Note: the PDK is modified. The flow below ran on IHP SG13G2 with a modified .lib file, in which the cells' delays, pin capacitances and power were randomly rescaled. The results are therefore not those of the original IHP SG13G2. The other PDK files (.lef, .gds, wire RC) are unchanged.

### config.mk
export PLATFORM = ihp-sg13g2
export DESIGN_NAME = serial_adder_ctrl_flat
export DESIGN_NICKNAME = d
export VERILOG_FILES = /design/src/rtl/serial_adder_ctrl_pkg.sv /design/src/rtl/serial_adder_ctrl_if.sv /design/src/rtl/serial_adder_ctrl_full_adder.sv /design/src/rtl/serial_adder_ctrl.sv /design/src/flat_wrapper.sv
export SDC_FILE = /design/constraint.sdc
export NUM_CORES = 1
export LEC_CHECK = 0
export BUFFER_PORTS_ARGS = -buffer_cell sg13g2_buf_4
export CAP_MARGIN = 20
export CORE_ASPECT_RATIO = 0.8
export CORE_MARGIN = 20
export CORE_UTILIZATION = 40
export CTS_CLUSTER_SIZE = 5
export DETAILED_ROUTE_END_ITERATION = 12
export LIB_FILES = /design/modified/sg13g2_stdcell_typ_1p20V_25C.lib
export PLACE_DENSITY = 0.58
export SLEW_MARGIN = 20
export SYNTH_ARGS = -nofsm -noshare
export SYNTH_HDL_FRONTEND = slang
export SYNTH_HIERARCHICAL = 1
export SYNTH_SLANG_ARGS = --single-unit
export TNS_END_PERCENT = 5
### constraint.sdc
create_clock -name clk -period 1 [get_ports clk]
set_input_delay 0.05 -clock clk [delete_from_list [all_inputs] [get_ports clk]]
set_output_delay 0.05 -clock clk [all_outputs]
set_load 0.02 [all_outputs]
### src/rtl/serial_adder_ctrl_pkg.sv
// Shared types and constants for the bit-serial adder sequencer.
package serial_adder_ctrl_pkg;

  localparam int DEFAULT_WIDTH = 8;
  localparam int MAX_WIDTH     = 32;

  // Encoding 2'd3 is never entered; the controller treats it as IDLE.
  typedef enum logic [1:0] {
    IDLE = 2'd0,
    RUN  = 2'd1,
    DONE = 2'd2
  } state_e;

  // Bit counter must be able to hold WIDTH itself, hence WIDTH+1.
  function automatic int cnt_width(input int width);
    return $clog2(width + 1);
  endfunction

endpackage

### src/rtl/serial_adder_ctrl_if.sv
// Request/result bundle between the register front end and the sequencer.
interface serial_adder_ctrl_if
  import serial_adder_ctrl_pkg::*;
#(
  parameter int WIDTH = DEFAULT_WIDTH
);

  logic             start;
  logic [WIDTH-1:0] a;
  logic [WIDTH-1:0] b;
  logic             cin;
  logic             busy;
  logic             done;
  logic [WIDTH-1:0] sum;
  logic             cout;

  modport master (
    output start, a, b, cin,
    input  busy, done, sum, cout
  );

  modport slave (
    input  start, a, b, cin,
    output busy, done, sum, cout
  );

endinterface

### src/rtl/serial_adder_ctrl_full_adder.sv
// The team's 1-bit full adder cell, reused as the serial datapath.
module full_adder (
  input  logic a,
  input  logic b,
  input  logic cin,
  output logic out,
  output logic cout
);

  assign out  = a ^ b ^ cin;
  assign cout = (a & b) | (cin & (a ^ b));

endmodule

### src/rtl/serial_adder_ctrl.sv
// Bit-serial adder sequencer: adds two WIDTH-bit operands LSB first through a
// single full_adder cell, one bit per clock, and presents sum/cout with a
// one-cycle done pulse. The previous result stays visible while running.
module serial_adder_ctrl
  import serial_adder_ctrl_pkg::*;
#(
  parameter int WIDTH = DEFAULT_WIDTH
) (
  input  logic                clk,
  input  logic                rst_n,
  serial_adder_ctrl_if.slave  bus
);

  localparam int CNT_W = cnt_width(WIDTH);

  state_e             state_q, state_d;
  logic [WIDTH-1:0]   a_sh_q, a_sh_d;
  logic [WIDTH-1:0]   b_sh_q, b_sh_d;
  logic [WIDTH-1:0]   sum_sh_q, sum_sh_d;
  logic [WIDTH-1:0]   sum_q, sum_d;
  logic               c_q, c_d;
  logic               cout_q, cout_d;
  logic [CNT_W-1:0]   cnt_q, cnt_d;
  logic               fa_sum;
  logic               fa_cout;

  full_adder u_full_adder (
    .a    (a_sh_q[0]),
    .b    (b_sh_q[0]),
    .cin  (c_q),
    .out  (fa_sum),
    .cout (fa_cout)
  );

  // State, shift registers, carry, counter and result registers.
  always_ff @(posedge clk or negedge rst_n) begin
    if (!rst_n) begin
      state_q  <= IDLE;
      a_sh_q   <= '0;
      b_sh_q   <= '0;
      sum_sh_q <= '0;
      sum_q    <= '0;
      c_q      <= 1'b0;
      cout_q   <= 1'b0;
      cnt_q    <= '0;
    end else begin
      state_q  <= state_d;
      a_sh_q   <= a_sh_d;
      b_sh_q   <= b_sh_d;
      sum_sh_q <= sum_sh_d;
      sum_q    <= sum_d;
      c_q      <= c_d;
      cout_q   <= cout_d;
      cnt_q    <= cnt_d;
    end
  end

  // Next-state logic; the result is latched on the final RUN edge so that the
  // last sum bit (still leaving the adder) is included when DONE is entered.
  always_comb begin
    state_d  = state_q;
    a_sh_d   = a_sh_q;
    b_sh_d   = b_sh_q;
    sum_sh_d = sum_sh_q;
    sum_d    = sum_q;
    c_d      = c_q;
    cout_d   = cout_q;
    cnt_d    = cnt_q;
    case (state_q)
      IDLE: begin
        if (bus.start) begin
          a_sh_d   = bus.a;
          b_sh_d   = bus.b;
          sum_sh_d = '0;
          c_d      = bus.cin;
          cnt_d    = '0;
          state_d  = RUN;
        end
      end
      RUN: begin
        a_sh_d   = a_sh_q >> 1;
        b_sh_d   = b_sh_q >> 1;
        sum_sh_d = (sum_sh_q >> 1) | (WIDTH'(fa_sum) << (WIDTH - 1));
        c_d      = fa_cout;
        cnt_d    = cnt_q + CNT_W'(1);
        if (cnt_q == CNT_W'(WIDTH - 1)) begin
          sum_d   = sum_sh_d;
          cout_d  = fa_cout;
          state_d = DONE;
        end
      end
      DONE: begin
        state_d = IDLE;
      end
      default: begin
        state_d = IDLE;
      end
    endcase
  end

  assign bus.busy = (state_q != IDLE);
  assign bus.done = (state_q == DONE);
  assign bus.sum  = sum_q;
  assign bus.cout = cout_q;

endmodule

### src/flat_wrapper.sv
// flat-port wrapper written by rule: the top's interface ports become plain ports
module serial_adder_ctrl_flat import serial_adder_ctrl_pkg::*;
#(
  parameter int WIDTH = DEFAULT_WIDTH
)
  (clk, rst_n, bus_start, bus_a, bus_b, bus_cin, bus_busy, bus_done, bus_sum, bus_cout);
  serial_adder_ctrl_if #(.WIDTH(WIDTH)) bus_i ();
  input  logic clk;
  input  logic rst_n;
  input wire logic [$bits(bus_i.start)-1:0] bus_start;
  input wire logic [$bits(bus_i.a)-1:0] bus_a;
  input wire logic [$bits(bus_i.b)-1:0] bus_b;
  input wire logic [$bits(bus_i.cin)-1:0] bus_cin;
  output wire logic [$bits(bus_i.busy)-1:0] bus_busy;
  output wire logic [$bits(bus_i.done)-1:0] bus_done;
  output wire logic [$bits(bus_i.sum)-1:0] bus_sum;
  output wire logic [$bits(bus_i.cout)-1:0] bus_cout;
  assign bus_i.start = bus_start;
  assign bus_i.a = bus_a;
  assign bus_i.b = bus_b;
  assign bus_i.cin = bus_cin;
  assign bus_busy = bus_i.busy;
  assign bus_done = bus_i.done;
  assign bus_sum = bus_i.sum;
  assign bus_cout = bus_i.cout;
  serial_adder_ctrl #(.WIDTH(WIDTH)) u_core (.clk(clk), .rst_n(rst_n), .bus(bus_i));
endmodule
### ihp-sg13g2_excerpts/config.mk
# From ihp-sg13g2/config.mk (excerpt)
# A value set with ?= is a default, which the design's own settings replace.
export DONT_USE_CELLS += \
sg13g2_lgcp_1 \
sg13g2_sighold \
sg13g2_slgcp_1 \
sg13g2_dfrbp_2
export IO_PLACER_V ?= Metal2
export IO_PLACER_H ?= Metal3
export MIN_ROUTING_LAYER    ?= Metal2
export MAX_ROUTING_LAYER    ?= Metal5
### ihp-sg13g2_excerpts/tech.lef
# From ihp-sg13g2/lef/sg13g2_tech.lef (excerpt)
LAYER Metal2
  TYPE ROUTING ;
  DIRECTION VERTICAL ;
  PITCH 0.48 ;
  WIDTH 0.20 ;
END Metal2
LAYER Metal3
  TYPE ROUTING ;
  DIRECTION HORIZONTAL ;
  PITCH 0.42 ;
  WIDTH 0.20 ;
END Metal3
LAYER Metal4
  TYPE ROUTING ;
  DIRECTION VERTICAL ;
  PITCH 0.48 ;
  WIDTH 0.20 ;
END Metal4
LAYER Metal5
  TYPE ROUTING ;
  DIRECTION HORIZONTAL ;
  PITCH 0.42 ;
  WIDTH 0.20 ;
END Metal5
# From ihp-sg13g2/lef/sg13g2_stdcell.lef (excerpt)
SITE CoreSite
  CLASS CORE ;
  SIZE 0.48 BY 3.78 ;
END CoreSite
### ihp-sg13g2_excerpts/setRC.tcl
# From ihp-sg13g2/setRC.tcl (excerpt)
# Resistance in kohm and capacitance in pF, per um of wire. Final timing uses extracted values instead.
set_layer_rc -layer Metal2 -resistance 2.53519E-03 -capacitance 1.69121E-04
set_layer_rc -layer Metal3 -resistance 1.54329E-03 -capacitance 1.82832E-04
set_layer_rc -layer Metal4 -resistance 6.31424E-04 -capacitance 1.66454E-04
set_layer_rc -layer Metal5 -resistance 6.84051E-04 -capacitance 8.57431E-05
set_wire_rc -signal -resistance 2.07259E-03 -capacitance 1.73072E-04
set_wire_rc -clock -resistance 2.48603E-03 -capacitance 1.44812E-04
### ihp-sg13g2_excerpts/modified/cells.lib
/* modified .lib (not the original values) */
/* An excerpt, not the whole library; the values are the modified ones that the flow read. Cells:
   for some kinds of gate, the type with the most instances after synthesis (run 1). It also covers
   part of the worst setup path after synthesis (run 1). Some of that path's arcs have their delay
   table, with only the index points near the path's slews and loads. Of an arc's conditions, only
   those that set its delay on the path are kept. Further tables are examples, with their first few
   index points only. Other cells, attributes and tables are omitted. */
/* /design/modified/sg13g2_stdcell_typ_1p20V_25C.lib (modified) */
library (sg13g2_stdcell_typ_1p20V_25C) {
  delay_model : table_lookup;
  capacitive_load_unit (1,pf);
  leakage_power_unit : "1pW";
  time_unit : "1ns";
  voltage_unit : "1V";
  nom_voltage : 1.2;
  power_lut_template (POWER_7x7ds1) {
    variable_1 : input_transition_time;
    variable_2 : total_output_net_capacitance;
  }
  lu_table_template (TIMING_DELAY_7x7ds1) {
    variable_1 : input_net_transition;
    variable_2 : total_output_net_capacitance;
  }
  power_lut_template (passive_POWER_7x1ds1) {
    variable_1 : input_transition_time;
  }
  cell (sg13g2_a21o_1) {
    area : 12.7008;
    pin (X) {
      direction : "output";
      function : "((A1*A2)+B1)";
      max_capacitance : 0.3;
      timing () {
        related_pin : "A1";
        timing_sense : positive_unate;
        timing_type : combinational;
        when : "!B1";
        cell_fall (TIMING_DELAY_7x7ds1) {
          index_1 ("0.0186, 0.0966");
          index_2 ("0.001, 0.0234");
          values ( \
            "0.0874297, 0.147887", \
            "0.115818, 0.176919" \
          );
        }
      }
    }
    pin (A1) {
      direction : "input";
      capacitance : 0.00282628;
      rise_capacitance : 0.00281838;
      fall_capacitance : 0.0028342;
    }
    pin (A2) {
      direction : "input";
      capacitance : 0.00291963;
      rise_capacitance : 0.00296545;
      fall_capacitance : 0.00287381;
    }
    pin (B1) {
      direction : "input";
      capacitance : 0.0027369;
      rise_capacitance : 0.0028038;
      fall_capacitance : 0.00267;
    }
  }
  cell (sg13g2_a22oi_1) {
    area : 10.8486;
    cell_leakage_power : 59.712;
    pin (Y) {
      direction : "output";
      function : "!((A1*A2)+(B1*B2))";
      max_capacitance : 0.3;
    }
    pin (A1) {
      direction : "input";
      capacitance : 0.00322775;
      rise_capacitance : 0.00320379;
      fall_capacitance : 0.00325172;
    }
    pin (A2) {
      direction : "input";
      capacitance : 0.00321952;
      rise_capacitance : 0.00327294;
      fall_capacitance : 0.0031661;
    }
    pin (B1) {
      direction : "input";
      capacitance : 0.00315938;
      rise_capacitance : 0.00330205;
      fall_capacitance : 0.00301673;
    }
    pin (B2) {
      direction : "input";
      capacitance : 0.00313601;
      rise_capacitance : 0.00320194;
      fall_capacitance : 0.00307008;
    }
  }
  cell (sg13g2_buf_1) {
    area : 7.2576;
    cell_leakage_power : 52.9522;
    pin (X) {
      direction : "output";
      function : "A";
      max_capacitance : 0.3;
    }
    pin (A) {
      direction : "input";
      capacitance : 0.00172018;
      rise_capacitance : 0.00174247;
      fall_capacitance : 0.00169788;
    }
  }
  cell (sg13g2_buf_16) {
    area : 45.36;
    pin (X) {
      direction : "output";
      function : "A";
      max_capacitance : 4.8;
      timing () {
        related_pin : "A";
        timing_sense : positive_unate;
        timing_type : combinational;
        cell_rise (TIMING_DELAY_7x7ds1) {
          index_1 ("0.0186, 0.0966");
          index_2 ("0.001, 0.3744");
          values ( \
            "0.0419772, 0.0974565", \
            "0.0702075, 0.126582" \
          );
        }
      }
    }
    pin (A) {
      direction : "input";
      capacitance : 0.0129579;
      rise_capacitance : 0.0131752;
      fall_capacitance : 0.0127406;
    }
  }
  cell (sg13g2_dfrbpq_1) {
    area : 48.9888;
    cell_leakage_power : 352.256;
    pin (Q) {
      direction : "output";
      function : "IQ";
      max_capacitance : 0.3;
      timing () {
        related_pin : "CLK";
        timing_sense : non_unate;
        timing_type : rising_edge;
        cell_rise (TIMING_DELAY_7x7ds1) {
          index_1 ("0.0186, 0.0966, 0.174");
          index_2 ("0.001, 0.0234");
          values ( \
            "0.162564, 0.230418", \
            "0.201638, 0.27009", \
            "0.228334, 0.29666" \
          );
        }
      }
    }
    pin (CLK) {
      direction : "input";
      capacitance : 0.00243732;
      rise_capacitance : 0.00261303;
      fall_capacitance : 0.00223232;
      internal_power () {
        rise_power (passive_POWER_7x1ds1) {
          index_1 ("0.0186, 0.0966");
          values ( \
            "0.00839557, 0.00810198" \
          );
        }
      }
    }
    pin (D) {
      direction : "input";
      capacitance : 0.00124927;
      rise_capacitance : 0.00124039;
      fall_capacitance : 0.00125815;
    }
    pin (RESET_B) {
      direction : "input";
      capacitance : 0.00447626;
      rise_capacitance : 0.004485;
      fall_capacitance : 0.00446897;
    }
    ff (IQ,IQN) {
      clear : "RESET_B'";
      clocked_on : "CLK";
      next_state : "D";
    }
  }
  cell (sg13g2_inv_1) {
    area : 5.4432;
    cell_leakage_power : 33.3917;
    pin (Y) {
      direction : "output";
      function : "!(A)";
      max_capacitance : 0.3;
      timing () {
        related_pin : "A";
        timing_sense : negative_unate;
        timing_type : combinational;
        cell_rise (TIMING_DELAY_7x7ds1) {
          index_1 ("0.0186, 0.0966, 0.174");
          index_2 ("0.001, 0.0234");
          values ( \
            "0.0137783, 0.0568809", \
            "0.0266884, 0.0853439", \
            "0.0331377, 0.10789" \
          );
        }
      }
    }
    pin (A) {
      direction : "input";
      capacitance : 0.00301082;
      rise_capacitance : 0.00306516;
      fall_capacitance : 0.0029565;
    }
  }
  cell (sg13g2_mux2_1) {
    area : 18.144;
    cell_leakage_power : 219.242;
    pin (X) {
      direction : "output";
      function : "(!S*A0)+(S*A1)";
      max_capacitance : 0.3;
      timing () {
        related_pin : "A0";
        timing_sense : positive_unate;
        timing_type : combinational;
        cell_rise (TIMING_DELAY_7x7ds1) {
          index_1 ("0.0186, 0.0966");
          index_2 ("0.001, 0.0234, 0.039");
          values ( \
            "0.0521009, 0.0986729, 0.127947", \
            "0.0755211, 0.122313, 0.15165" \
          );
        }
      }
      internal_power () {
        related_pin : "S";
        rise_power (POWER_7x7ds1) {
          index_1 ("0.0186, 0.0966, 0.174");
          index_2 ("0.001, 0.0234, 0.039");
          values ( \
            "0.00553683, 0.005769, 0.00578577", \
            "0.00548111, 0.00570151, 0.00573713", \
            "0.00546208, 0.00563929, 0.00567686" \
          );
        }
      }
    }
    pin (A0) {
      direction : "input";
      capacitance : 0.00219663;
      rise_capacitance : 0.00223018;
      fall_capacitance : 0.00216308;
    }
    pin (A1) {
      direction : "input";
      capacitance : 0.00227884;
      rise_capacitance : 0.00231225;
      fall_capacitance : 0.00224543;
    }
    pin (S) {
      direction : "input";
      capacitance : 0.00398974;
      rise_capacitance : 0.00402631;
      fall_capacitance : 0.00395318;
    }
  }
  cell (sg13g2_nand2_1) {
    area : 7.2576;
    cell_leakage_power : 65.8089;
    pin (Y) {
      direction : "output";
      function : "!(A*B)";
      max_capacitance : 0.3;
    }
    pin (A) {
      direction : "input";
      capacitance : 0.00268391;
      rise_capacitance : 0.00272271;
      fall_capacitance : 0.00264512;
    }
    pin (B) {
      direction : "input";
      capacitance : 0.00276965;
      rise_capacitance : 0.00287931;
      fall_capacitance : 0.00265999;
    }
  }
  cell (sg13g2_nand4_1) {
    area : 10.8864;
    pin (Y) {
      direction : "output";
      function : "!(A*B*C*D)";
      max_capacitance : 0.3;
      timing () {
        related_pin : "D";
        timing_sense : negative_unate;
        timing_type : combinational;
        cell_fall (TIMING_DELAY_7x7ds1) {
          index_1 ("0.0186, 0.0966, 0.174");
          index_2 ("0.001, 0.0234");
          values ( \
            "0.0978884, 0.30785", \
            "0.128377, 0.342182", \
            "0.14927, 0.369854" \
          );
        }
      }
    }
    pin (A) {
      direction : "input";
      capacitance : 0.00267006;
      rise_capacitance : 0.0026993;
      fall_capacitance : 0.00264081;
    }
    pin (B) {
      direction : "input";
      capacitance : 0.00279962;
      rise_capacitance : 0.00288949;
      fall_capacitance : 0.00270973;
    }
    pin (C) {
      direction : "input";
      capacitance : 0.00281704;
      rise_capacitance : 0.00291873;
      fall_capacitance : 0.00271534;
    }
    pin (D) {
      direction : "input";
      capacitance : 0.00278939;
      rise_capacitance : 0.00290278;
      fall_capacitance : 0.002676;
    }
  }
  cell (sg13g2_nor2b_1) {
    area : 9.072;
    cell_leakage_power : 78.1548;
    pin (Y) {
      direction : "output";
      function : "!(A+!B_N)";
      max_capacitance : 0.3;
    }
    pin (A) {
      direction : "input";
      capacitance : 0.00263113;
      rise_capacitance : 0.00269764;
      fall_capacitance : 0.00256462;
    }
    pin (B_N) {
      direction : "input";
      capacitance : 0.00203934;
      rise_capacitance : 0.00206652;
      fall_capacitance : 0.00201217;
    }
  }
  cell (sg13g2_nor2b_2) {
    area : 12.7008;
    pin (Y) {
      direction : "output";
      function : "!(A+!B_N)";
      max_capacitance : 0.6;
      timing () {
        related_pin : "B_N";
        timing_sense : positive_unate;
        timing_type : combinational;
        cell_rise (TIMING_DELAY_7x7ds1) {
          index_1 ("0.0186, 0.0966");
          index_2 ("0.001, 0.0468");
          values ( \
            "0.0612747, 0.166906", \
            "0.0909355, 0.196659" \
          );
        }
      }
    }
    pin (A) {
      direction : "input";
      capacitance : 0.00510449;
      rise_capacitance : 0.00524518;
      fall_capacitance : 0.0049638;
    }
    pin (B_N) {
      direction : "input";
      capacitance : 0.00241242;
      rise_capacitance : 0.00245252;
      fall_capacitance : 0.00237233;
    }
  }
  cell (sg13g2_o21ai_1) {
    area : 9.072;
    cell_leakage_power : 101.312;
    pin (Y) {
      direction : "output";
      function : "!((A1+A2)*B1)";
      max_capacitance : 0.3;
      timing () {
        related_pin : "A1";
        timing_sense : negative_unate;
        timing_type : combinational;
        cell_rise (TIMING_DELAY_7x7ds1) {
          index_1 ("0.0186, 0.0966");
          index_2 ("0.001, 0.0234, 0.039");
          values ( \
            "0.0688467, 0.230336, 0.340914", \
            "0.0982087, 0.263713, 0.374582" \
          );
        }
      }
      internal_power () {
        related_pin : "B1";
        rise_power (POWER_7x7ds1) {
          index_1 ("0.0186, 0.0966, 0.174");
          index_2 ("0.001, 0.0234, 0.039");
          values ( \
            "0.0012083, 0.00157471, 0.00156927", \
            "0.00109887, 0.00140631, 0.00143412", \
            "0.00120466, 0.00130311, 0.00140039" \
          );
        }
      }
    }
    pin (A1) {
      direction : "input";
      capacitance : 0.00380985;
      rise_capacitance : 0.00391452;
      fall_capacitance : 0.00370518;
    }
    pin (A2) {
      direction : "input";
      capacitance : 0.00377488;
      rise_capacitance : 0.00398612;
      fall_capacitance : 0.00356364;
    }
    pin (B1) {
      direction : "input";
      capacitance : 0.00362688;
      rise_capacitance : 0.00372857;
      fall_capacitance : 0.00352519;
    }
  }
  cell (sg13g2_or2_1) {
    area : 9.072;
    cell_leakage_power : 67.788;
    pin (X) {
      direction : "output";
      function : "(A+B)";
      max_capacitance : 0.3;
      timing () {
        related_pin : "A";
        timing_sense : positive_unate;
        timing_type : combinational;
        cell_rise (TIMING_DELAY_7x7ds1) {
          index_1 ("0.0186, 0.0966");
          index_2 ("0.001, 0.0234, 0.039");
          values ( \
            "0.069331, 0.150479, 0.203902", \
            "0.115042, 0.196834, 0.250322" \
          );
        }
      }
    }
    pin (A) {
      direction : "input";
      capacitance : 0.00239469;
      rise_capacitance : 0.00238552;
      fall_capacitance : 0.00240384;
    }
    pin (B) {
      direction : "input";
      capacitance : 0.00222821;
      rise_capacitance : 0.00227849;
      fall_capacitance : 0.00217791;
    }
  }
  cell (sg13g2_xnor2_1) {
    area : 14.5152;
    cell_leakage_power : 169.447;
    pin (Y) {
      direction : "output";
      function : "!(A^B)";
      max_capacitance : 0.3;
      timing () {
        related_pin : "A";
        timing_sense : non_unate;
        timing_type : combinational;
        cell_rise (TIMING_DELAY_7x7ds1) {
          index_1 ("0.0186, 0.0966, 0.174");
          index_2 ("0.001, 0.0234, 0.039");
          values ( \
            "0.0451488, 0.154724, 0.229368", \
            "0.0680084, 0.181424, 0.25637", \
            "0.0822092, 0.204485, 0.280078" \
          );
        }
      }
    }
    pin (A) {
      direction : "input";
      capacitance : 0.00584666;
      rise_capacitance : 0.00588118;
      fall_capacitance : 0.00581214;
    }
    pin (B) {
      direction : "input";
      capacitance : 0.00529184;
      rise_capacitance : 0.00531399;
      fall_capacitance : 0.00526969;
    }
  }
}
# results with the modified .lib
[Word-level counts from Yosys, hierarchy flattened]
Index checks and enable logic that the tools add are counted.
W data, S select, Z words.
Storage, ports and cells
  register bits: 40
  bits of input ports: 20
  word-level logic and storage cells: 39
Operators by class
  add/subtract/negate cells: 1
  equality and inequality tests: 5
  mux-type cells: 13
  bitwise gates (word level): 6
  reductions and logical operators: 6
Operators by type and width (count)
  $pmux W8 S2: 3
  $mux W8: 3
  $or A7 B8 Y8: 1
  $pmux W4 S2: 1
  $reduce_and A2 Y1: 3
  $add A4 B1 Y4 const B: 1
  $eq A4 B3 Y1 const B: 1
  $mux W2: 2
  $mux W4: 1
  $pmux W2 S2: 1
  $reduce_bool A2 Y1: 2
  $and A1 B1 Y1: 2
  $eq A2 B1 Y1 const B: 1
  $eq A2 B2 Y1 const B: 1
  $logic_not A2 Y1: 1
  $ne A2 B1 Y1 const B: 1
  $ne A2 B2 Y1 const B: 1
  $pmux W1 S2: 1
  $xor A1 B1 Y1: 2
  $mux W1: 1
  $or A1 B1 Y1: 1

[Longest topological paths before layout]
Gate-level depths: netlist (run 1).
  word-level depth: 4
  depth in mapped cells: 6
  mapped depth without buffers: 4

[Modules after synthesis]
Netlist (run 1), hierarchy kept.
By module, submodules not included
  serial_adder_ctrl: instances 1, cells an instance 156, area an instance 3243.9 um^2
  full_adder: instances 1, cells an instance 5, area an instance 52.6 um^2

[Least setup slack after synthesis (run 1)]
OpenSTA, ideal clock, no wires.
  path kind: reg2reg
  from: register u_core.state_q[0]
  to: register u_core.cnt_q[3]
  arrival time: 634 ps
  data required time: 877 ps
  slack: 243 ps
  stages on the path, launching flop included: 5
  buffers on the path: 1
  clock period less this slack: 757 ps
  cell sequence: dfrbpq_1 buf_16 nor2b_2 nand4_1 a21o_1
On the way
  word-level cells in the longest chain between the ends: 3
  elaborated cells between the ends (all ways): 6
  those cells by class: eq/ne (2); mux (1); reduce/logical (3)
RTL lines
  start: declaration: line serial_adder_ctrl.sv:16  | state_e state_q, state_d;
  start signal: assignment: line serial_adder_ctrl.sv:47  | state_q <= state_d;
  $eq A2 B1 Y1 or $logic_not A2 Y1 (tied branches): line serial_adder_ctrl.sv:69  | case (state_q)
  $reduce_bool A2 Y1 (no line) or $ne A2 B2 Y1 (tied branches)
  $reduce_and A2 Y1 (no line)
  end signal: assignment: line serial_adder_ctrl.sv:54  | cnt_q <= cnt_d;
  end: declaration: line serial_adder_ctrl.sv:23  | logic [CNT_W-1:0] cnt_q, cnt_d;
Parallel ways exist; a longest one is shown, timed or not.
A chain may end at the register's enable or synchronous reset.

[Final worst setup path (run 1)]
  from: register u_core.state_q[0]
  to: register u_core.b_sh_q[7]
On the way
  word-level cells in the longest chain between the ends: 3
  elaborated cells between the ends (all ways): 6
  those cells by class: eq/ne (2); mux (1); reduce/logical (3)
RTL lines
  $eq A2 B1 Y1 or $logic_not A2 Y1 (tied branches): line serial_adder_ctrl.sv:69
  $reduce_bool A2 Y1 (no line) or $ne A2 B2 Y1 (tied branches)
  $reduce_and A2 Y1 (no line)
  end signal: assignment: line serial_adder_ctrl.sv:49  | b_sh_q <= b_sh_d;
  end: declaration: line serial_adder_ctrl.sv:18  | logic [WIDTH-1:0] b_sh_q, b_sh_d;
Parallel ways exist; a longest one is shown, timed or not.

[The excerpt's cells in the synthesized netlist (run 1)]
Cells by type
  dfrbpq_1: count 39, total area 1910.6 um^2
  mux2_1: count 29, total area 526.2 um^2
  o21ai_1: count 25, total area 226.8 um^2
  inv_1: count 16, total area 87.1 um^2
  nand2_1: count 8, total area 58.1 um^2
  nor2b_1: count 7, total area 63.5 um^2
  a22oi_1: count 6, total area 65.1 um^2
  buf_1: count 3, total area 21.8 um^2
  xnor2_1: count 2, total area 29.0 um^2
  buf_16: count 1, total area 45.4 um^2
  a21o_1: count 1, total area 12.7 um^2
  nor2b_2: count 1, total area 12.7 um^2
  nand4_1: count 1, total area 10.9 um^2
  or2_1: count 1, total area 9.1 um^2
  other types (10): count 21, total area 217.7 um^2
  all cells: count 161, total area 3296.5 um^2

[Slew, load and delay along the worst setup path after synthesis (run 1)]
OpenSTA, ideal clock, no wires.
Start of the path
  path kind: reg2reg
  launch clock arrival: 0.0000 ns
Arcs
  dfrbpq_1: pins CLK to Q, transitions rise to rise, input transition 0.0000 ns, load 0.0132 pF, arc delay 0.1900 ns, arrival at the output 0.1900 ns
  buf_16: pins A to X, transitions rise to rise, input transition 0.0664 ns, load 0.0258 pF, arc delay 0.0630 ns, arrival at the output 0.2531 ns
  nor2b_2: pins B_N to Y, transitions rise to rise, input transition 0.0170 ns, load 0.0268 pF, arc delay 0.1201 ns, arrival at the output 0.3732 ns
  nand4_1: pins D to Y, transitions rise to fall, input transition 0.0993 ns, load 0.0028 pF, arc delay 0.1466 ns, arrival at the output 0.5198 ns
  a21o_1: pins A1 to X, transitions fall to fall, input transition 0.0894 ns, load 0.0013 pF, arc delay 0.1139 ns, arrival at the output 0.6337 ns
At the end point
  arrival time: 0.6337 ns
  data required time: 0.8769 ns
  slack: 0.2432 ns

# results with the modified .lib
==> results_tabular.tex, run 1 <==
\begin{tabular}{lr}
\hline
Metric & Value \\
\hline
\multicolumn{2}{l}{\textbf{Worst hold path}} \\
Path class of the lowest-slack min-delay path & in2reg \\
\multicolumn{2}{l}{\textbf{Setup path}} \\
Cell with the biggest individual delay on the critical path & dfrbpq\_1 \\
Critical R2R Launch & u\_core/state\_q[0] \\
Data arrival at the endpoint of the critical path & 900 ps \\
Critical Path Max Stage Delay & 180 ps \\
Most common cell on crit path & buf\_1 \\
Worst setup SP type & flop \\
RR Endpoint & u\_core/b\_sh\_q[7] \\
Critical path cell sequence & buf\_1 > buf\_1 > nor2\_1 > nand3\_1 > o21ai\_1 \\
Largest fanout of any net on the critical path & 6 \\
Critical path launch point & u\_core/state\_q[0] \\
Reg-to-reg setup timing slack & 120 ps \\
Crit path kind & reg2reg \\
Data required time of the worst path & 1020 ps \\
Sort of element at the end of the critical path & flop \\
Capture point of the worst path & u\_core/b\_sh\_q[7] \\
Depth of the most critical reg-to-reg path & 5 \\
\multicolumn{2}{l}{\textbf{Clock network}} \\
CTS Hold Buffers Added & 0 \\
Maximum level of the CTS H-tree & 3 \\
CTS clock-pin slew for the worst setup and hold paths & 30 ps \\
Clock network latency to the later pin of the worst-skew pair & 150 ps \\
CTS buffer count & 9 \\
CTS tree & done \\
Post-CTS resize count & 0 \\
Setup repair bufs after CTS & 0 \\
Root Buffer & buf\_4 \\
Buffer levels on the longest clock path & 2 \\
Sinks on Clock Net & 39 \\
\multicolumn{2}{l}{\textbf{Logic synthesis}} \\
Synth cell types & 24 \\
Leading post-synthesis cells by instance count & dfrbpq\_1 (39), mux2\_1 (29), o21ai\_1 (25) \\
Synthesized Nets & 181 \\
Area fraction of the dominant cell type after synthesis & 57.96\% \\
Dominant cell type by area after synthesis & dfrbpq\_1 \\
Synthesized-area fraction occupied by and/or/nand/nor cells & 7.761\% \\
Synth Cell Area & 3297 sq um \\
Sequential share of the synthesized area & 57.96\% \\
Dominant register cell in the synthesized netlist & dfrbpq\_1 \\
Xor/xnor share of the synthesized area & 0.8806\% \\
Register bit count reported by yosys & 39 \\
Cell count after synthesis & 161 \\
Cells taking the most area after synthesis & dfrbpq\_1 (58\%), mux2\_1 (16\%), o21ai\_1 (6.9\%) \\
Share of cell area taken by muxes after synthesis & 15.96\% \\
Area fraction in compound gates after synthesis & 10.62\% \\
Main combinational cell family by area after synthesis & multiplexers \\
Mean post-synth cell area & 20.48 sq um \\
Most used standard cell by instance count after synthesis & dfrbpq\_1 \\
Yosys Warn Count & 5 \\
\multicolumn{2}{l}{\textbf{Floorplanning}} \\
Number of rows created at floorplan & 20 \\
Floorplan die height & 121.2 microns \\
Number of well taps & 0 \\
Die area & 17150 sq um \\
Die X-Extent & 141.5 microns \\
Starting density of the core & 43.06\% \\
Total I/O pin count & 31 \\
Floorplan Core Area & 7657 sq um \\
\multicolumn{2}{l}{\textbf{Placement}} \\
Post-detailed-placement half-perimeter wirelength & 4073 microns \\
Buffers added on ports & 30 \\
Minimum setup slack after placement & 112.2 ps \\
Count of placed standard cells including taps & 202 \\
RePlAce Congestion & 0.4945 \\
\multicolumn{2}{l}{\textbf{Drt}} \\
Post-detailed-routing wire length & 5222 microns \\
First drt pass iteration count & 5 \\
Wire length per cell after detailed routing & 24.63 microns \\
DRC errors left & 0 \\
Total via count after detailed routing & 1246 \\
Average via count per standard cell & 5.877 \\
Antenna-violating nets left & 0 \\
DRC marker count from the first detailed-route iteration & 39 \\
\multicolumn{2}{l}{\textbf{Global routing}} \\
Global-route wire length before repair & 8208 microns \\
Number of global-route vias before repair & 1348 \\
Global router's overall resource usage & 4.406\% \\
Antenna violations before repair & 0 \\
Pin count of the biggest net entering global routing & 9 \\
Aggregate global routing overflow & 0 \\
\multicolumn{2}{l}{\textbf{Cells and area}} \\
Final Core Density & 50.78\% \\
Filler cell count & 421 \\
Total inserted antenna cells & 0 \\
Final-stage net count & 233 \\
Area of the multi-input gates & 1161 sq um \\
Sequential cell area & 1911 sq um \\
Area growth from synthesis to layout & 17.94\% \\
Non-filler instance count after layout & 212 \\
Share of cells above drive strength 1 & 21.23\% \\
\multicolumn{2}{l}{\textbf{Power and ir drop}} \\
Comb power frac & 29.7\% \\
Power density of the placed cells & 1125 nW/um\^{}2 \\
Leak & 134.0 nW \\
Sequential Power Share & 58.7\% \\
Net switching power & 1.284 mW \\
Internal power component & 3.089 mW \\
Net switching share of the total power & 29.37\% \\
Worst ir drop on vdd & 13.99 mV \\
Clock Power Share & 11.6\% \\
\multicolumn{2}{l}{\textbf{STA}} \\
Final sum of negative setup slack & 0 ps \\
Worst Max-Slew Pin Slew & 207.5 ps \\
Least setup slack across all paths after layout & 124.7 ps \\
Max-fanout violation count & 0 \\
Setup skew after layout & 4.568 ps \\
Max-Slew Margin vs Limit & 91.72\% \\
Final setup vio count & 0 \\
Final Hold Vio Count & 0 \\
Fmax & 1.142 GHz \\
Max-slew violation count & 0 \\
Unrepaired setup endpoints after global routing & no \\
Final worst-path cycle share & 87.53\% \\
Clock period minus final worst setup slack & 875.3 ps \\
\multicolumn{2}{l}{\textbf{Outcome}} \\
Outcome & finished clean \\
\multicolumn{2}{l}{\textbf{Job}} \\
Max-capacitance violation count & 0 \\
\hline
\end{tabular}
-- state kept, by name (all words and copies together), names as in the netlist --
name	flops
u_core/a_sh_q	8
u_core/b_sh_q	8
u_core/bus.cout	1
u_core/bus.sum	8
u_core/c_q	1
u_core/cnt_q	4
u_core/state_q	2
u_core/sum_sh_q	7
-- per-layer routing --
| layer | up-vias | track usage [%] | routed length (microns) |
|---|---|---|---|
| Metal1 | 684 | - | - |
| Metal2 | 554 | 10.03 | 2614 |
| Metal3 | 8 | 7.852 | 2569 |
| Metal4 | 0 | 0 | 38 |
| Metal5 | - | 0 | 0 |
-- worst max-delay path: cells and delay by family (launching register included) --
| family | cells | cell delay (ps) |
|---|---|---|
| buf+inv | 2 | 170 |
| simple gates | 2 | 330 |
| flops | 1 | 180 |
| compound gates | 1 | 60 |
-- per-stage QoR --
step	power, mW	area [sq um]	hold slack (ps)
3_5_place_dp	3.900	3743	222.3
6_report	4.373	3888	64.63
4_1_cts	4.433	3888	55.48
3_3_place_gp	3.859	3743	214.1
5_1_grt	4.663	3888	61.63
2_1_floorplan	3.481	3297	150.9
-- worst min-delay path by stage --
stage                         start           endpoint  slack (ps)  cells past startpoint
final                      bus_a[7]   u_core/a_sh_q[7]          60                      3
after global routing       bus_a[7]   u_core/a_sh_q[7]          60                      3
after CTS                  bus_a[7]   u_core/a_sh_q[7]          60                      3
after detailed placement  bus_start  u_core/state_q[0]         220                      3
after global placement     bus_b[7]   u_core/b_sh_q[7]         210                      3
after floorplan               rst_n   u_core/a_sh_q[0]         150                      0
-- cells in the final DEF (no fill, tap or decap), drive strengths merged --
cell type,netlist,final
buf,9,60
dfrbpq,39,39
mux2,29,29
o21ai,25,25
inv,16,16
nand2,8,8
nor2b,8,8
a22oi,6,6
a21oi,5,5
nor2,5,5
nand2b,2,2
nand3,2,2
xnor2,2,2
nor3,2,2
or2,1,1
nand4,1,1
a21o,1,1
-- kinds of logic after synthesis --
| logic type | count (synthesis) |
|---|---|
| xor+xnor | 2 |
| compound gates | 37 |
| simple gates | 29 |
| buf+inv | 25 |
| flops | 39 |
| mux | 29 |
-- power groups by stage --
stage	Combinational [mW]	Clock (mW)	Sequential [mW]
6_report	1.30	0.508	2.57
5_1_grt	1.47	0.577	2.62
4_1_cts	1.33	0.532	2.57
3_5_place_dp	1.31	0	2.59
3_3_place_gp	1.30	0	2.56
2_1_floorplan	0.883	0	2.60
-- layout make-up --
cell class / instances / share of cell area (%)
Inverter: 16 / 2.240
Sequential cell: 39 / 49.14
Multi-Input combinational cell: 97 / 29.86
Clock buffer: 10 / 3.733
Timing Repair Buffer: 50 / 15.03
(Power assumes the default switching activity.)
==> run 2, diff against run 1 <==
==> constraint.sdc (replaced) <==
create_clock -name clk -period 1 [get_ports clk]
set_input_delay 0 -clock clk [delete_from_list [all_inputs] [get_ports clk]]
set_output_delay 0 -clock clk [all_outputs]
set_load 0.02 [all_outputs]
# results with the modified .lib
==> run 2 against run 1 <==
Net effect: cell area increased by 0.14%; critical endpoint is now u_core/bus.sum[7]; core utilization increased by 0.071 points; clock power up 2%; combinational power is essentially flat; maximum frequency down 0.33%.
==> results_tabular.tex, run 2 (synthesis results as in run 1) <==
\begin{tabular}{lr}
\hline
Metric & Value \\
\hline
\multicolumn{2}{l}{\textbf{Power and ir drop}} \\
Power consumption & 4.382 mW \\
Worst ir drop on vdd & 7.147 mV \\
Leak & 132.1 nW \\
Power density of the placed cells & 1125 nW/um\^{}2 \\
\multicolumn{2}{l}{\textbf{Placement}} \\
Buffers added on ports & 30 \\
Post-detailed-placement half-perimeter wirelength & 4116 microns \\
RePlAce Congestion & 0.4925 \\
Placement Cell Area & 3749 sq um \\
Minimum setup slack after placement & 120.4 ps \\
Count of placed standard cells including taps & 203 \\
\multicolumn{2}{l}{\textbf{Setup path}} \\
Largest fanout of any net on the critical path & 7 \\
Data required time of the worst path & 1030 ps \\
Worst setup SP type & flop \\
Reg-to-reg setup timing slack & 120 ps \\
Critical R2R Launch & u\_core/state\_q[0] \\
RR Endpoint & u\_core/bus.sum[7] \\
Data arrival at the endpoint of the critical path & 910 ps \\
Sort of element at the end of the critical path & flop \\
Crit path kind & reg2reg \\
Depth of the most critical reg-to-reg path & 4 \\
\multicolumn{2}{l}{\textbf{STA}} \\
Fmax & 1.139 GHz \\
Unrepaired setup endpoints after global routing & no \\
Max-fanout violation count & 0 \\
Clock period minus final worst setup slack & 878.2 ps \\
Worst Max-Slew Pin Slew & 225.1 ps \\
Least setup slack across all paths after layout & 121.8 ps \\
Setup skew after layout & 1.799 ps \\
Max-Slew Margin vs Limit & 91.02\% \\
Max-slew violation count & 0 \\
Final setup vio count & 0 \\
Worst slack on hold paths & 15.46 ps \\
Final Hold Vio Count & 0 \\
Final sum of negative setup slack & 0 ps \\
Final worst-path cycle share & 87.82\% \\
\multicolumn{2}{l}{\textbf{Global routing}} \\
Number of global-route vias before repair & 1442 \\
Metal3 Usage GRT & 8.330\% \\
Global router's overall resource usage & 4.736\% \\
GRT busiest layer & Metal2 \\
GRT Metal2 Usage & 10.93\% \\
Pin count of the biggest net entering global routing & 9 \\
Aggregate global routing overflow & 0 \\
Global-route wire length before repair & 8834 microns \\
Antenna violations before repair & 0 \\
Global Route Metal4 Usage & 0\% \\
\multicolumn{2}{l}{\textbf{Floorplanning}} \\
Total I/O pin count & 31 \\
Number of well taps & 0 \\
Floorplan die height & 121.2 microns \\
Die area & 17150 sq um \\
Die X-Extent & 141.5 microns \\
Floorplan Core Area & 7657 sq um \\
Starting density of the core & 43.06\% \\
Number of rows created at floorplan & 20 \\
\multicolumn{2}{l}{\textbf{Worst hold path}} \\
Endpoint with the worst hold slack & u\_core/state\_q[0] \\
Worst min-delay path startpoint & bus\_start \\
Hold Path Cell Cnt & 3 \\
Path class of the lowest-slack min-delay path & in2reg \\
\multicolumn{2}{l}{\textbf{Drt}} \\
DRC errors left & 0 \\
Total via count after detailed routing & 1259 \\
Average via count per standard cell & 5.911 \\
Metal4 WL post-DR & 49 microns \\
DRC marker count from the first detailed-route iteration & 49 \\
Routed Metal2 length & 2712 microns \\
Antenna-violating nets left & 0 \\
First drt pass iteration count & 4 \\
Metal3 wire length & 2616 microns \\
Post-detailed-routing wire length & 5377 microns \\
Wire length per cell after detailed routing & 25.24 microns \\
\multicolumn{2}{l}{\textbf{Clock network}} \\
Buffer levels on the longest clock path & 2 \\
Post-CTS resize count & 0 \\
Maximum level of the CTS H-tree & 3 \\
Root Buffer & buf\_4 \\
CTS Hold Buffers Added & 0 \\
Clock network latency to the later pin of the worst-skew pair & 150 ps \\
Setup repair bufs after CTS & 0 \\
Sinks on Clock Net & 39 \\
CTS tree & done \\
CTS clock-pin slew for the worst setup and hold paths & 30 ps \\
CTS buffer count & 9 \\
\multicolumn{2}{l}{\textbf{Outcome}} \\
Outcome & finished clean \\
\multicolumn{2}{l}{\textbf{Cells and area}} \\
Final Core Density & 50.85\% \\
Share of cells above drive strength 1 & 20.66\% \\
Area growth from synthesis to layout & 18.11\% \\
Top library cells by usage in the layout, fill and taps aside & buf\_4 (40), dfrbpq\_1 (39), mux2\_1 (29), o21ai\_1 (25), buf\_1 (20) \\
Fin area & 3894 sq um \\
Non-filler instance count after layout & 213 \\
Most common library cell in the layout ignoring fill and taps & buf\_4 \\
Total inserted antenna cells & 0 \\
Final-stage net count & 234 \\
\multicolumn{2}{l}{\textbf{Job}} \\
Max-capacitance violation count & 0 \\
\hline
\end{tabular}
[run 2: worst max path at each step]
stage	start	to	cells past startpoint
floorplan	u_core/state_q[0]	u_core/cnt_q[3]	4
global placement	u_core/state_q[0]	u_core/cnt_q[3]	4
detailed placement	u_core/state_q[0]	u_core/bus.cout	4
CTS	u_core/state_q[0]	u_core/bus.sum[7]	4
global route	u_core/state_q[0]	u_core/a_sh_q[7]	4
finish	u_core/state_q[0]	u_core/bus.sum[7]	4
[run 2: final cells by class]
| class | instances | area, sq um |
|---|---|---|
| multi-input cells | 97 | 1161 |
| inverters | 16 | 87.09 |
| repair buffers | 51 | 589.7 |
| fillers | 430 | 3763 |
| clock buffers | 10 | 145.2 |
| flip-flops and latches | 39 | 1911 |
[run 2: per-layer routing]
metal   vias to the layer above  part of all wire [%]
Metal5                        -                     0
Metal4                        0                  0.91
Metal3                        8                    49
Metal2                      568                    50
Metal1                      683                     -
[run 2: worst max-delay path, stage by stage (launching register included)]
cell	delay (ps)
dfrbpq_1	250
nand2b_1	160
nor3_2	90
buf_1	130
mux2_1	130
[run 2: where the power goes]
| part | total [mW] | switching (mW) | internal, mW |
|---|---|---|---|
| clock network | 0.516 | 0.307 | 0.208 |
| registers | 2.57 | 0.253 | 2.32 |
| logic | 1.29 | 0.736 | 0.556 |
| total | 4.38 | 1.30 | 3.09 |
==> run 3, diff against run 2 <==
Settings changed: CORE_UTILIZATION 40 to 24, PLACE_DENSITY 0.58 to 0.38.
# results with the modified .lib
==> run 3 against run 2 <==
Net effect: setup slack got worse by 16 ps; via count decreased by 0.32%; clock skew increased by 0.52 ps; register-to-register slack about the same; sequential share of layout area decreased by 0.65 points; hold slack got worse by 1.2 ps.
==> results_tabular.tex, run 3 (synthesis results as in run 1) <==
\begin{tabular}{lr}
\hline
Metric & Value \\
\hline
\multicolumn{2}{l}{\textbf{Cells and area}} \\
Top library cells by usage in the layout, fill and taps aside & buf\_4 (40), dfrbpq\_1 (39), mux2\_1 (29), o21ai\_1 (25), buf\_1 (24) \\
Non-filler instance count after layout & 218 \\
Final-stage net count & 239 \\
Fin area & 3946 sq um \\
Total inserted antenna cells & 0 \\
Final Core Density & 29.62\% \\
Most common library cell in the layout ignoring fill and taps & buf\_4 \\
Share of cells above drive strength 1 & 19.72\% \\
Area growth from synthesis to layout & 19.70\% \\
\multicolumn{2}{l}{\textbf{Drt}} \\
DRC marker count from the first detailed-route iteration & 30 \\
Average via count per standard cell & 5.757 \\
Routed Metal2 length & 2744 microns \\
Wire length per cell after detailed routing & 26.72 microns \\
First drt pass iteration count & 4 \\
Antenna-violating nets left & 0 \\
Post-detailed-routing wire length & 5826 microns \\
DRC errors left & 0 \\
Metal3 wire length & 3053 microns \\
Total via count after detailed routing & 1255 \\
Metal4 WL post-DR & 28 microns \\
\multicolumn{2}{l}{\textbf{Setup path}} \\
Critical path cell sequence & buf\_1 > buf\_1 > buf\_1 > nor2b\_1 > buf\_4 \\
Crit path kind & reg2out \\
Worst setup SP type & flop \\
Data required time of the worst path & 1000 ps \\
Data arrival at the endpoint of the critical path & 890 ps \\
Sort of element at the end of the critical path & output port \\
Reg-to-reg setup timing slack & 130 ps \\
CP Buf/Inv Count & 4 \\
Critical Path Max Stage Delay & 180 ps \\
RR Endpoint & u\_core/b\_sh\_q[6] \\
Largest fanout of any net on the critical path & 8 \\
Critical R2R Launch & u\_core/state\_q[0] \\
Cell with the biggest individual delay on the critical path & dfrbpq\_1 \\
Cell type group with the largest total delay on the critical path & buffers and inverters \\
Depth of the most critical reg-to-reg path & 5 \\
Most common cell on crit path & buf\_1 \\
\multicolumn{2}{l}{\textbf{Placement}} \\
RePlAce Congestion & 0.4878 \\
Buffers added on ports & 30 \\
Post-detailed-placement half-perimeter wirelength & 4546 microns \\
Minimum setup slack after placement & 99.99 ps \\
Count of placed standard cells including taps & 206 \\
Placement Cell Area & 3769 sq um \\
\multicolumn{2}{l}{\textbf{Power and ir drop}} \\
Net switching share of the total power & 29.74\% \\
Power density of the placed cells & 1116 nW/um\^{}2 \\
Power consumption & 4.406 mW \\
Net switching power & 1.310 mW \\
Sequential Power Share & 58.3\% \\
Worst ir drop on vdd & 4.138 mV \\
Leak & 299.0 nW \\
Comb power frac & 29.9\% \\
Internal power component & 3.095 mW \\
Clock Power Share & 11.8\% \\
\multicolumn{2}{l}{\textbf{STA}} \\
Worst Max-Slew Pin Slew & 206.4 ps \\
Worst slack on hold paths & 14.30 ps \\
Max-fanout violation count & 0 \\
Fmax & 1.118 GHz \\
Final setup vio count & 0 \\
Final Hold Vio Count & 0 \\
Clock period minus final worst setup slack & 894.2 ps \\
Max-Slew Margin vs Limit & 91.77\% \\
Final worst-path cycle share & 89.42\% \\
Unrepaired setup endpoints after global routing & no \\
Final sum of negative setup slack & 0 ps \\
Least setup slack across all paths after layout & 105.8 ps \\
Setup skew after layout & 2.318 ps \\
Max-slew violation count & 0 \\
\multicolumn{2}{l}{\textbf{Worst hold path}} \\
Endpoint with the worst hold slack & u\_core/b\_sh\_q[7] \\
Hold Path Cell Cnt & 3 \\
Worst min-delay path startpoint & bus\_b[7] \\
Path class of the lowest-slack min-delay path & in2reg \\
\multicolumn{2}{l}{\textbf{Clock network}} \\
Sinks on Clock Net & 39 \\
Buffer levels on the longest clock path & 2 \\
CTS buffer count & 9 \\
Root Buffer & buf\_4 \\
Post-CTS resize count & 0 \\
CTS clock-pin slew for the worst setup and hold paths & 30 ps \\
CTS tree & done \\
Maximum level of the CTS H-tree & 3 \\
Clock network latency to the later pin of the worst-skew pair & 150 ps \\
\multicolumn{2}{l}{\textbf{Floorplanning}} \\
Starting density of the core & 24.74\% \\
Number of well taps & 0 \\
Floorplan Core Area & 13330 sq um \\
Total I/O pin count & 31 \\
Floorplan die height & 144.8 microns \\
Die area & 24770 sq um \\
Die X-Extent & 171.0 microns \\
Number of rows created at floorplan & 27 \\
\multicolumn{2}{l}{\textbf{Global routing}} \\
Pin count of the biggest net entering global routing & 9 \\
Global-route wire length before repair & 9129 microns \\
Number of global-route vias before repair & 1480 \\
Global router's overall resource usage & 3.415\% \\
Aggregate global routing overflow & 0 \\
Antenna violations before repair & 0 \\
\multicolumn{2}{l}{\textbf{Outcome}} \\
Outcome & finished clean \\
\multicolumn{2}{l}{\textbf{Job}} \\
Max-capacitance violation count & 0 \\
\hline
\end{tabular}
-- run 3: what timing repair did --
| item | 4_1_cts | 5_1_grt |
|---|---|---|
| setup buffers | 0 | 0 |
| hold buffers | 0 | 2 |
| hold endpoints to repair | 0 | 2 |
| endpoints found under the setup margin | 0 | 0 |
-- run 3: per-layer routing --
metal / share of wire, % / GRT usage (%) / vias up
Metal2: 47 / 6.970 / 562
Metal5: 0 / 0 / -
Metal4: 0.48 / 0 / 0
Metal3: 52 / 6.671 / 2
Metal1: - / - / 691
-- run 3: power by group through the flow --
stage / logic, mW / registers, mW / clock network (mW)
after floorplan: 0.883 / 2.60 / 0
after global placement: 1.33 / 2.58 / 0
after detailed placement: 1.34 / 2.59 / 0
after CTS: 1.35 / 2.58 / 0.559
after global routing: 1.51 / 2.62 / 0.624
final: 1.32 / 2.57 / 0.519
-- run 3: cell type report --
cell class | instances | area, sq um
Inverter | 16 | 87.09
Timing Repair Buffer | 56 | 642.3
Sequential cell | 39 | 1911
Clock buffer | 10 | 145.2
Multi-Input combinational cell | 97 | 1161
Fill cell | 901 | 9379
-- run 3: worst max-delay path by stage --
stage                                  from          endpoint  slack [ps]  depth (start not counted)
final                     u_core/state_q[1]          bus_done         110                          5
after global routing      u_core/state_q[0]  u_core/b_sh_q[6]          30                          5
after CTS                 u_core/state_q[1]          bus_done          90                          5
after detailed placement  u_core/state_q[0]  u_core/b_sh_q[6]         100                          5
after global placement    u_core/state_q[0]  u_core/b_sh_q[4]         100                          5
after floorplan           u_core/state_q[0]   u_core/cnt_q[3]         240                          4
-- run 3: worst min-delay path: cells and delay by family --
| family | cells | cell delay (ps) |
|---|---|---|
| buffers and inverters | 1 | 40 |
| AND/OR/NAND/NOR | 1 | 50 |
| AO/OA/AOI/OAI | 1 | 40 |
